==> src/rtl/uc_booth_pkg.sv <==
`default_nettype none
// +------------------------------------------------------------------+
// | uc_booth_pkg : shared state, opcode and width definitions         |
// | Rev 1.0                                                           |
// +------------------------------------------------------------------+
package uc_booth_pkg;

   localparam int N_BITS_DEF = 3;

   typedef enum logic [2:0] {
      IDLE  = 3'd0,
      LOAD  = 3'd1,
      ARITH = 3'd2,
      SHIFT = 3'd3,
      DONE  = 3'd4
   } state_t;

   typedef enum logic [1:0] {
      OP_NOP = 2'd0,
      OP_ADD = 2'd1,
      OP_SUB = 2'd2
   } booth_op_t;

   // Booth pair {Q0, q-1}: 01 adds M, 10 subtracts M, equal bits do nothing.
   function automatic booth_op_t booth_decode(input logic q0, input logic qm1);
      case ({q0, qm1})
         2'b01:   return OP_ADD;
         2'b10:   return OP_SUB;
         default: return OP_NOP;
      endcase
   endfunction

endpackage : uc_booth_pkg
`default_nettype wire

==> src/rtl/uc_contador.sv <==
`default_nettype none
// +------------------------------------------------------------------+
// | uc_contador : iteration counter, sync clear, enable, terminal cnt |
// | Rev 1.0                                                           |
// +------------------------------------------------------------------+
module uc_contador #(
   parameter int CW     = 2,
   parameter int TC_VAL = 2
)(
   input  logic          clk,
   input  logic          rst_n,
   input  logic          i_clr,
   input  logic          i_inc,
   output logic [CW-1:0] o_cnt,
   output logic          o_tc
);

   localparam logic [CW-1:0] c_TC = CW'(TC_VAL);

   logic [CW-1:0] r_cnt;

   always_ff @(posedge clk or negedge rst_n) begin
      if (!rst_n)
         r_cnt <= '0;
      else if (i_clr)
         r_cnt <= '0;
      else if (i_inc)
         r_cnt <= r_cnt + 1'b1;
   end

   assign o_cnt = r_cnt;
   assign o_tc  = (r_cnt == c_TC);

endmodule : uc_contador
`default_nettype wire

==> src/rtl/uc_booth.sv <==
`default_nettype none
// +------------------------------------------------------------------+
// | uc_booth : radix-2 Booth multiplier control unit                  |
// | Rev 1.0                                                           |
// +------------------------------------------------------------------+
module uc_booth
   import uc_booth_pkg::*;
#(
   parameter int N_BITS = N_BITS_DEF,
   parameter int CW     = $clog2(N_BITS + 1)
)(
   input  logic          clk,
   input  logic          reset,
   input  logic          inicio,
   input  logic          q0,
   input  logic          q_menos1,
   output logic          Carga_A,
   output logic          Carga_QM,
   output logic          Desplaza_AQ,
   output logic          Reset_A,
   output logic          Resta,
   output logic          ocupado,
   output logic          fin,
   output logic [CW-1:0] iter
);

   state_t    r_state;
   booth_op_t w_op;
   logic      w_last;
   logic      w_clr;
   logic      w_inc;

   assign w_clr = (r_state == LOAD);
   assign w_inc = (r_state == SHIFT);

   // Terminal count fires while the last shift is in progress (iter == N_BITS-1).
   uc_contador #(
      .CW     (CW),
      .TC_VAL (N_BITS - 1)
   ) u_contador (
      .clk   (clk),
      .rst_n (reset),
      .i_clr (w_clr),
      .i_inc (w_inc),
      .o_cnt (iter),
      .o_tc  (w_last)
   );

   always_ff @(posedge clk or negedge reset) begin
      if (!reset) begin
         r_state <= IDLE;
      end else begin
         case (r_state)
            IDLE:    if (inicio) r_state <= LOAD;
            LOAD:    r_state <= ARITH;
            ARITH:   r_state <= SHIFT;
            SHIFT:   r_state <= w_last ? DONE : ARITH;
            DONE:    r_state <= IDLE;
            default: r_state <= IDLE;
         endcase
      end
   end

   assign w_op = booth_decode(q0, q_menos1);

   // Pure decode of state so an async reset clears the controls immediately.
   always_comb begin
      Carga_A     = 1'b0;
      Carga_QM    = 1'b0;
      Desplaza_AQ = 1'b0;
      Reset_A     = 1'b1;
      Resta       = 1'b0;
      ocupado     = 1'b0;
      fin         = 1'b0;
      case (r_state)
         LOAD: begin
            Carga_QM = 1'b1;
            Reset_A  = 1'b0;
            ocupado  = 1'b1;
         end
         ARITH: begin
            Carga_A = (w_op != OP_NOP);
            Resta   = (w_op == OP_SUB);
            ocupado = 1'b1;
         end
         SHIFT: begin
            Desplaza_AQ = 1'b1;
            ocupado     = 1'b1;
         end
         DONE: begin
            fin     = 1'b1;
            ocupado = 1'b1;
         end
         default: ;
      endcase
   end

endmodule : uc_booth
`default_nettype wire
==> config.mk <==
export PLATFORM = asap7
export DESIGN_NAME = uc_booth
export DESIGN_NICKNAME = d
export VERILOG_FILES = /design/src/rtl/uc_booth_pkg.sv /design/src/rtl/uc_contador.sv /design/src/rtl/uc_booth.sv
export SDC_FILE = /design/constraint.sdc
export NUM_CORES = 1
export LEC_CHECK = 0
export ABC_AREA = 0
export BUFFER_PORTS_ARGS = -buffer_cell BUFx2_ASAP7_75t_R
export CAP_MARGIN = 20
export CORE_AREA = 1 1 5.1 5.3
export CORNER = BC
export DETAILED_ROUTE_END_ITERATION = 16
export DIE_AREA = 0 0 6.1 6.3
export REMOVE_ABC_BUFFERS = 1
export SLEW_MARGIN = 0
export SYNTH_ARGS = -nofsm -noshare
export SYNTH_HDL_FRONTEND = slang
export SYNTH_SLANG_ARGS = --single-unit
==> constraint.sdc <==
# times in ps, capacitances in fF
create_clock -name clk -period 110 [get_ports clk]
set_input_delay 16.5 -clock clk [delete_from_list [all_inputs] [get_ports clk]]
set_output_delay 16.5 -clock clk [all_outputs]
set_load 2 [all_outputs]
==> results.cfg, run 1 <==
[setup_path]
critical_path_class = flip-flop to output pin
cp_max_fo = 4
timing.rr.end = u_contador.o_cnt[0]$_DFFE_PN0P_
r2r_slack_ps = -34
rr_worst_depth = 4
worstSetupEndpointType = output pin
arrival_ps = 138
cp-endpoint = Reset_A
critical_path.startpoint = r_state[1]$_DFFE_PN0P_
r2r-start = r_state[1]$_DFFE_PN0P_
startpoint_type = flip-flop
critPathRequiredTime_ps = 94

[logic_synthesis]
synth_cell_types = 23
yosysWarnings = 1
postSynth.asyncResetShare = 1.00
synth_cells = 34
syn_avg_cell_area_um2 = 0.140
synth-seq-cells = 5
syn-cell-area_um2 = 4.75
ys_seq_area_frac = 0.399
synth-main-ff-cell = DFFASRHQNx1

[sta]
hold_viol_final = 0
holdWs_ps = 7.37
finalClockSkew_ps = 1.01
fin_ws_ps = -44.3
slew_headroom = 0.892
timing.fmax_ghz = 6.48
finalSetupViolCount = 14
rsz0062_at_grt = true
fin_crit_sh = 1.40
worst_slew_pin_slew_ps = 34.6
period_minus_slack_ps = 154
finalMaxSlewViolations = 0

[cells_and_area]
area_delta_synth_final_pct = 76.1
diodes = 0
final_nets = 70
postLayoutCellArea_um2 = 8.37
drive_gt1_frac = 0.672

[global_routing]
overflow = 0
grt_use_total = 0.0355
grt_pass1_vias = 422
grt_max_degree = 11
grt_pass1_wl_um = 165

[place]
dp_hpwl_um = 73.2
portBuffers = 13
place.gp.congestion = 0.482
placed_area_um2 = 7.04

[power]
seqPwrFrac = 0.195
leakagePower_uw = 0.00502
combPwrFrac = 0.694
swShare = 0.366
p_per_area_nw_per_um2 = 80700
ir_worst_vdd_v = 0.0171
p_clk_frac = 0.111
p_int_uw = 428
net-switching-power_uw = 247

[route]
viasPerCell = 4.54
wl_per_cell_um = 0.989
antenna_left = 0
wirelength_um = 93
drt_iter0_drc = 7
post-route-drc-count = 0
dr.pass1.iters = 2
vias = 427

[floorplanning]
die_h_um = 6.30
fp-row-count = 15
start_util = 0.290
io_pins = 14
fp.dieW_um = 6.10
coreArea_um2 = 16.4
dieArea_um2 = 38.4

[clock_tree]
cts_inserted_buffers = 3
cts-root-buf = BUFx2
clk_latency_ps = 26
clockBufferDepth = 2
cts_max_level = 1
clk_pin_slew_ps = 9
numClockSinks = 5
cts_tree = built

[run_status]
violations = setup timing
status = finished, violations left

[min_path]
hp-class = input pin to async pin

[run]
maxCapViolCount = 0
logic make-up (layout without fill, tap and decap cells):
group                  after synthesis  after routing  share of synthesized area
XOR/XNOR                             2              2                     0.0675
AND/OR/NAND/NOR                     12             12                      0.276
buffers and inverters               10             36                      0.156
other                                1              5                    0.00920
flip-flops                           5              5                      0.399
AO/OA/AOI/OAI                        4              4                     0.0920
sequential cells by signal, indices dropped and copies added (netlist names):
name	count
r_state	3
u_contador.o_cnt	2
synth_stat cells, types with 2 or more instances:
library cell / n / area share
INVx1: 3 / 0.028
AND3x1: 3 / 0.055
INVx2: 3 / 0.037
DFFASRHQNx1: 5 / 0.40
OA211x2: 2 / 0.049
metal layers:
layer | track usage | wire, um | part of all wire | vias to the layer above
M1 | - | - | - | 167
M2 | 0.0610 | 30 | 0.32 | 218
M3 | 0.0692 | 46 | 0.49 | 27
M4 | 0.0356 | 12 | 0.13 | 15
M5 | 0.00979 | 2 | 0.022 | 0
M6 | 0 | 0 | 0 | 0
M7 | 0 | 0 | 0 | -
per-stage QoR:
step	total power (uW)	setup WS, ps	utilization	setup TNS (ps)	std cells
floorplan	359	-19.3	-	-103	35
finish	676	-44.3	0.510	-388	94
global route	698	-48.1	0.510	-431	94
global placement	498	-17.7	0.429	-138	84
detailed placement	498	-19.1	0.429	-144	84
CTS	668	-45.1	0.504	-388	93
worst max-delay path, stage by stage, from the launching register on:
cell and delay [ps]:
DFFASRHQNx1 51, BUFx3 22, AND3x4 20, INVx2 5, BUFx3 12
layout by cell type (no fill, tap or decap), drive strengths merged:
cell       instances
OR4                2
NAND2              2
XOR2               1
AND4               1
DFFASRHQN          5
NOR2               1
XNOR2              1
AO21               1
OA211              2
OAI21              1
TIEHI              5
OR5                1
AND5               1
AND3               4
INV                7
BUF               29
layout make-up:
class	instances	area, um^2
Clock buffer	4	0.292
Tap cell	30	0.875
Sequential cell	5	1.90
Multi-Input combinational cell	18	2.17
Timing Repair Buffer	25	2.48
Fill cell	97	8.03
Tie cell	5	0.219
Inverter	7	0.437
worst min-delay path by stage:
stage	startpoint	end	slack, ps	cells after the start
6_report	reset	r_state[2]$_DFFE_PN0P_	7	3
2_1_floorplan	reset	r_state[0]$_DFFE_PN0P_	-0.4	0
4_1_cts	reset	r_state[2]$_DFFE_PN0P_	7	3
3_3_place_gp	reset	r_state[2]$_DFFE_PN0P_	18	1
3_5_place_dp	reset	r_state[2]$_DFFE_PN0P_	17	1
5_1_grt	reset	r_state[2]$_DFFE_PN0P_	7	3
power groups by stage:
stage	clock network (uW)	registers, uW	logic, uW
global placement	0	134	364
floorplan	0	167	192
CTS	76.4	133	459
finish	74.9	132	469
global route	79.1	133	486
detailed placement	0	134	364
repair_timing:
item | in CTS | in global routing
pin swaps | 8 | 2
gates resized for setup | 18 | 1
hold buffers | 2 | 0
setup buffers | 3 | 1
endpoints found under the hold margin | 5 | 0
setup endpoints to repair | 14 | 14
(Power assumes the default switching activity.)
==> run 2: changes to the inputs <==
- BUFFER_PORTS_ARGS: -buffer_cell BUFx2_ASAP7_75t_R -> -buffer_cell BUFx3_ASAP7_75t_R
==> run 2 against run 1 <==
Largest cell class unchanged. Via count decreased by 4.7%. The run still ends with setup timing unresolved. Highest routed layer unchanged. Hold slack lost 0.11 ps. Largest power group unchanged. Maximum frequency up 0.66%. Count of clock-buffer cells in the layout unchanged. Critical endpoint is now ocupado. Core utilization shrank 2.0 points.
==> results.cfg, run 2 (same netlist as run 1, synthesis figures left out) <==
[cells_and_area]
area_delta_synth_final_pct = 69.3
instances_no_fill = 93
final_nets = 69
final_core_util = 0.491
diodes = 0
largest_register = r_state
layout_commonest_cell = BUFx3
largest_register_ffs = 3
fillers = 105
drive_gt1_frac = 0.651
layout_common_cells = BUFx3 (18), BUFx2 (6), DFFASRHQNx1 (5), TIEHIx1 (5), BUFx6f (4)

[global_routing]
grt_pass1_vias = 408
overflow = 0
grt_max_degree = 11
grt_use_total = 0.0370
grt_pass1_wl_um = 168

[sta]
setup_tns_ps = -373
slew_headroom = 0.915
finalMaxSlewViolations = 0
finalClockSkew_ps = 1.03
rsz0062_at_grt = true
timing.fmax_ghz = 6.52
fin_ws_ps = -43.3
finalSetupViolCount = 14
holdWs_ps = 7.26
worst_slew_pin_slew_ps = 27.4
hold_viol_final = 0
period_minus_slack_ps = 153
fin_crit_sh = 1.39

[route]
drt_iter0_drc = 10
wl_m4_um = 10
antenna_left = 0
dr.pass1.iters = 2
vias = 407
route.m3.wl_um = 45
wl_per_cell_um = 1.01
wirelength_um = 94
post-route-drc-count = 0
wl_m2_um = 33
viasPerCell = 4.38

[clock_tree]
cts_max_level = 1
clockBufferDepth = 2
numClockSinks = 5
cts-root-buf = BUFx2
clk_pin_slew_ps = 9
cts_tree = built
cts_inserted_buffers = 3
clk_latency_ps = 26

[floorplanning]
io_pins = 14
coreArea_um2 = 16.4
start_util = 0.290
fp-row-count = 15
dieArea_um2 = 38.4
fp.dieW_um = 6.10
die_h_um = 6.30

[setup_path]
cp_max_fo = 8
startpoint_type = flip-flop
critical_path_class = flip-flop to output pin
r2r_slack_ps = -21
arrival_ps = 137
r2r-start = r_state[0]$_DFFE_PN0P_
critical_path.startpoint = r_state[0]$_DFFE_PN0P_
rr_worst_depth = 4
worstSetupEndpointType = output pin
critPathRequiredTime_ps = 94
timing.rr.end = u_contador.o_cnt[0]$_DFFE_PN0P_

[run]
maxCapViolCount = 0

[power]
p_per_area_nw_per_um2 = 79400
ir_worst_vdd_v = 0.0154
total_power_uw = 639
leakagePower_uw = 0.00470

[run_status]
status = finished, violations left
violations = setup timing

[place]
dp.cells = 85
dp_hpwl_um = 75.2
place.gp.congestion = 0.467
portBuffers = 13

[min_path]
hp-class = input pin to async pin
==> run 2: cell count changes in the layout (fill, tap and decap cells not counted) <==
cell    before  now
BUFx3       12   18
BUFx2       10    6
BUFx6f       6    4
AND3x2       0    1
AND3x4       1    0
BUFx4f       1    0
INVx1        2    3
INVx4        2    1
==> run 2: area by class of cell <==
class / instances / area, um^2 / share of cell area
timing repair buffer: 24 / 2.30 / 0.286
multi-input combinational: 18 / 2.07 / 0.257
sequential: 5 / 1.90 / 0.236
tap: 30 / 0.875 / 0.109
inverter: 7 / 0.394 / 0.0489
clock buffer: 4 / 0.292 / 0.0362
tie: 5 / 0.219 / 0.0272
==> run 2: power breakdown <==
part	total, uW	switching [uW]	leakage [uW]	internal [uW]
logic	433	186	0.00396	247
registers	131	21.3	0.000573	110
clock network	74.7	27.2	0.000174	47.6
total	639	234	0.00470	405
==> run 2: worst max path at each step <==
stage / end / slack [ps] / depth (start not counted)
floorplan: u_contador.o_cnt[0]$_DFFE_PN0P_ / -19 / 3
global placement: ocupado / -15 / 4
detailed placement: u_contador.o_cnt[0]$_DFFE_PN0P_ / -17 / 3
CTS: ocupado / -43 / 4
global route: ocupado / -47 / 4
finish: ocupado / -43 / 4
==> run 2: metal layers <==
layer | track usage | vias to the layer above | part of all wire
M4 | 0.0367 | 11 | 0.11
M3 | 0.0683 | 25 | 0.48
M2 | 0.0671 | 206 | 0.35
M7 | 0 | - | 0
M5 | 0.0120 | 0 | 0.043
M6 | 0 | 0 | 0
M1 | - | 165 | -
==> run 2: stage by stage <==
stage                     worst slack, ps  instance area (um^2)
final                               -43.3                  8.05
after floorplan                     -19.3                  4.58
after global placement              -15.1                  7.32
after global routing                -46.7                  8.05
after detailed placement            -16.6                  7.32
after CTS                           -43.3                  8.05
==> run 2: worst max-delay path, stage by stage (launching register included) <==
cell	delay [ps]
DFFASRHQNx1	41
BUFx6f	18
NAND2x1	11
XNOR2x2	26
BUFx3	14
==> run 2: repair_timing <==
action | CTS | global route
hold buffers | 2 | 0
hold endpoints to repair | 5 | 0
gates resized for setup | 2 | 0
setup buffers | 2 | 0
pin swaps | 2 | 0
endpoints found under the setup margin | 14 | 14
==> run 3: changes to the inputs <==
- ABC_AREA: 0 -> 1
==> run 3 against run 2 <==
The flow still finishes with violations (setup timing). Synthesized cell count rose by 15%. Clock power down 1%. Core utilization up 10 points. Largest cell class unchanged. Setup slack improved by 5.3 ps. Final area is 20% higher. Die area did not move. Maximum frequency grew 3.6%. Area after synthesis rose by 12%. Largest power group unchanged. Global-route usage down 0.37 points.
==> results.cfg, run 3 <==
[run_status]
status = finished, violations left
violations = setup timing

[logic_synthesis]
ys_seq_area_frac = 0.357
yosys.area.top_type_share = 0.357
ys_top_cells_by_area = DFFASRHQNx1 (36%), NOR2x1 (9.9%), OAI21x1 (8.8%)
syn-cell-area_um2 = 5.31
postSynth.asyncResetShare = 1.00
syn_avg_cell_area_um2 = 0.136
synth_cells = 39
synth_cell_types = 15
yosysWarnings = 1
synth-seq-cells = 5
synth_top_area_cell = DFFASRHQNx1
synthTopCellsByCount = INVx1 (6), NOR2x1 (6), DFFASRHQNx1 (5), OAI21x1 (4)
synth-main-ff-cell = DFFASRHQNx1

[cells_and_area]
fillers = 109
diodes = 0
largest_register = r_state
drive_gt1_frac = 0.662
area_delta_synth_final_pct = 82.4
instances_no_fill = 107
layout_commonest_cell = BUFx3
largest_register_ffs = 3
layout_common_cells = BUFx3 (23), BUFx2 (6), BUFx6f (6)
final_nets = 83

[route]
drt_iter0_drc = 1
antenna_left = 0
viasPerCell = 3.87
wirelength_um = 86
vias = 414
post-route-drc-count = 0
wl_per_cell_um = 0.804
dr.pass1.iters = 2

[setup_path]
startpoint_type = flip-flop
arrival_ps = 131
critical_path_class = flip-flop to output pin
critPathRequiredTime_ps = 94
cp_max_fo = 5
worstSetupEndpointType = output pin

[run]
maxCapViolCount = 0

[sta]
finalMaxSlewViolations = 0
holdWs_ps = 4.97
hold_viol_final = 0
finalClockSkew_ps = 1.01
timing.fmax_ghz = 6.76
worst_slew_pin_slew_ps = 34.2
fin_crit_sh = 1.35
rsz0062_at_grt = true
fin_ws_ps = -38.0
finalSetupViolCount = 13
slew_headroom = 0.893
period_minus_slack_ps = 148

[clock_tree]
cts-root-buf = BUFx2
clk_pin_slew_ps = 9
cts_inserted_buffers = 3
clk_latency_ps = 26
cts_max_level = 1
clockBufferDepth = 2
numClockSinks = 5
cts_tree = built

[global_routing]
grt_pass1_vias = 428
grt_pass1_wl_um = 158
overflow = 0
grt_use_total = 0.0333
grt_max_degree = 6

[floorplanning]
start_util = 0.324
coreArea_um2 = 16.4
fp.dieW_um = 6.10
dieArea_um2 = 38.4
io_pins = 14
die_h_um = 6.30
fp-row-count = 15

[place]
dp_hpwl_um = 74.9
place.gp.congestion = 0.474
dp.cells = 93
portBuffers = 13

[power]
ir_worst_vdd_v = 0.0164
p_per_area_nw_per_um2 = 80600
leakagePower_uw = 0.00643

[min_path]
hp-class = input pin to flip-flop
==> run 3: changes by cell type after synthesis, moves of 2 or more <==
cell and delta:
NAND2x2 +2, NOR2x1 +6, NAND2x1 +2, AND3x1 -3, OA211x2 -2, INVx1 +3, OAI21x1 +3
==> run 3: path summary, 6_finish.rpt <==
path | start | endpoint | slack [ps] | cells past startpoint
worst max register to register | r_state[2]$_DFFE_PN0P_ | r_state[1]$_DFFE_PN0P_ | -24 | 6
worst min register to register | u_contador.o_cnt[0]$_DFFE_PN0P_ | u_contador.o_cnt[0]$_DFFE_PN0P_ | 60 | 3
max in group asynchronous | reset | r_state[1]$_DFFE_PN0P_ | 92 | 3
worst min-delay path | inicio | r_state[0]$_DFFE_PN0P_ | 5 | 2
min in group asynchronous | reset | r_state[2]$_DFFE_PN0P_ | 7 | 3
worst max-delay path | r_state[0]$_DFFE_PN0P_ | Resta | -38 | 5
==> run 3: per-stage QoR <==
stage	total power, uW	util	TNS, ps	area [um^2]	setup WS, ps
6_report	780	0.590	-307	9.68	-38.0
3_5_place_dp	613	0.501	-71.0	8.22	-9.95
3_3_place_gp	611	0.501	-75.6	8.22	-10.6
5_1_grt	810	0.590	-353	9.68	-41.7
4_1_cts	774	0.580	-297	9.52	-38.6
2_1_floorplan	424	-	-122	5.34	-15.3
==> run 3: repair_timing <==
action	4_1_cts	5_1_grt
setup buffers	8	2
endpoints found under the setup margin	13	13
resized for setup	6	4
pin swaps	5	2
hold buffers	2	0
endpoints found under the hold margin	5	0
==> run 3: where the power goes <==
group / internal [uW] / leakage [uW] / switching [uW]
logic: 315 / 0.00568 / 260
registers: 109 / 0.000573 / 21.8
clock network: 47.5 / 0.000174 / 26.3
==> run 3: layout make-up <==
| type | instances | area [um^2] | area share |
|---|---|---|---|
| sequential | 5 | 1.90 | 0.196 |
| tap | 30 | 0.875 | 0.0904 |
| multi-input combinational | 23 | 2.90 | 0.300 |
| tie | 5 | 0.219 | 0.0226 |
| inverter | 9 | 0.467 | 0.0482 |
| timing repair buffer | 31 | 3.03 | 0.313 |
| clock buffer | 4 | 0.292 | 0.0301 |
==> run 3: logic make-up after synthesis <==
family,share of synthesized area
AOI/OAI and AO/OA,0.107
xor gates and xnor gates,0.0934
buffers and inverters,0.110
DFF,0.357
other,0.00824
and+or+nand+nor,0.324
==> run 3: per-layer routing <==
layer / routed length, um / track usage / up-vias
M1: - / - / 181
M6: 0 / 0 / 0
M4: 7 / 0.0172 / 10
M7: 0 / 0 / -
M2: 28 / 0.0610 / 205
M5: 5 / 0.0239 / 0
M3: 45 / 0.0627 / 18
==> run 3: critical path: stages (launching register included) <==
cell and delay [ps]:
DFFASRHQNx1 41, BUFx6f 18, AND2x4 15, NAND2x2 9
NOR2x1 8, BUFx3 14
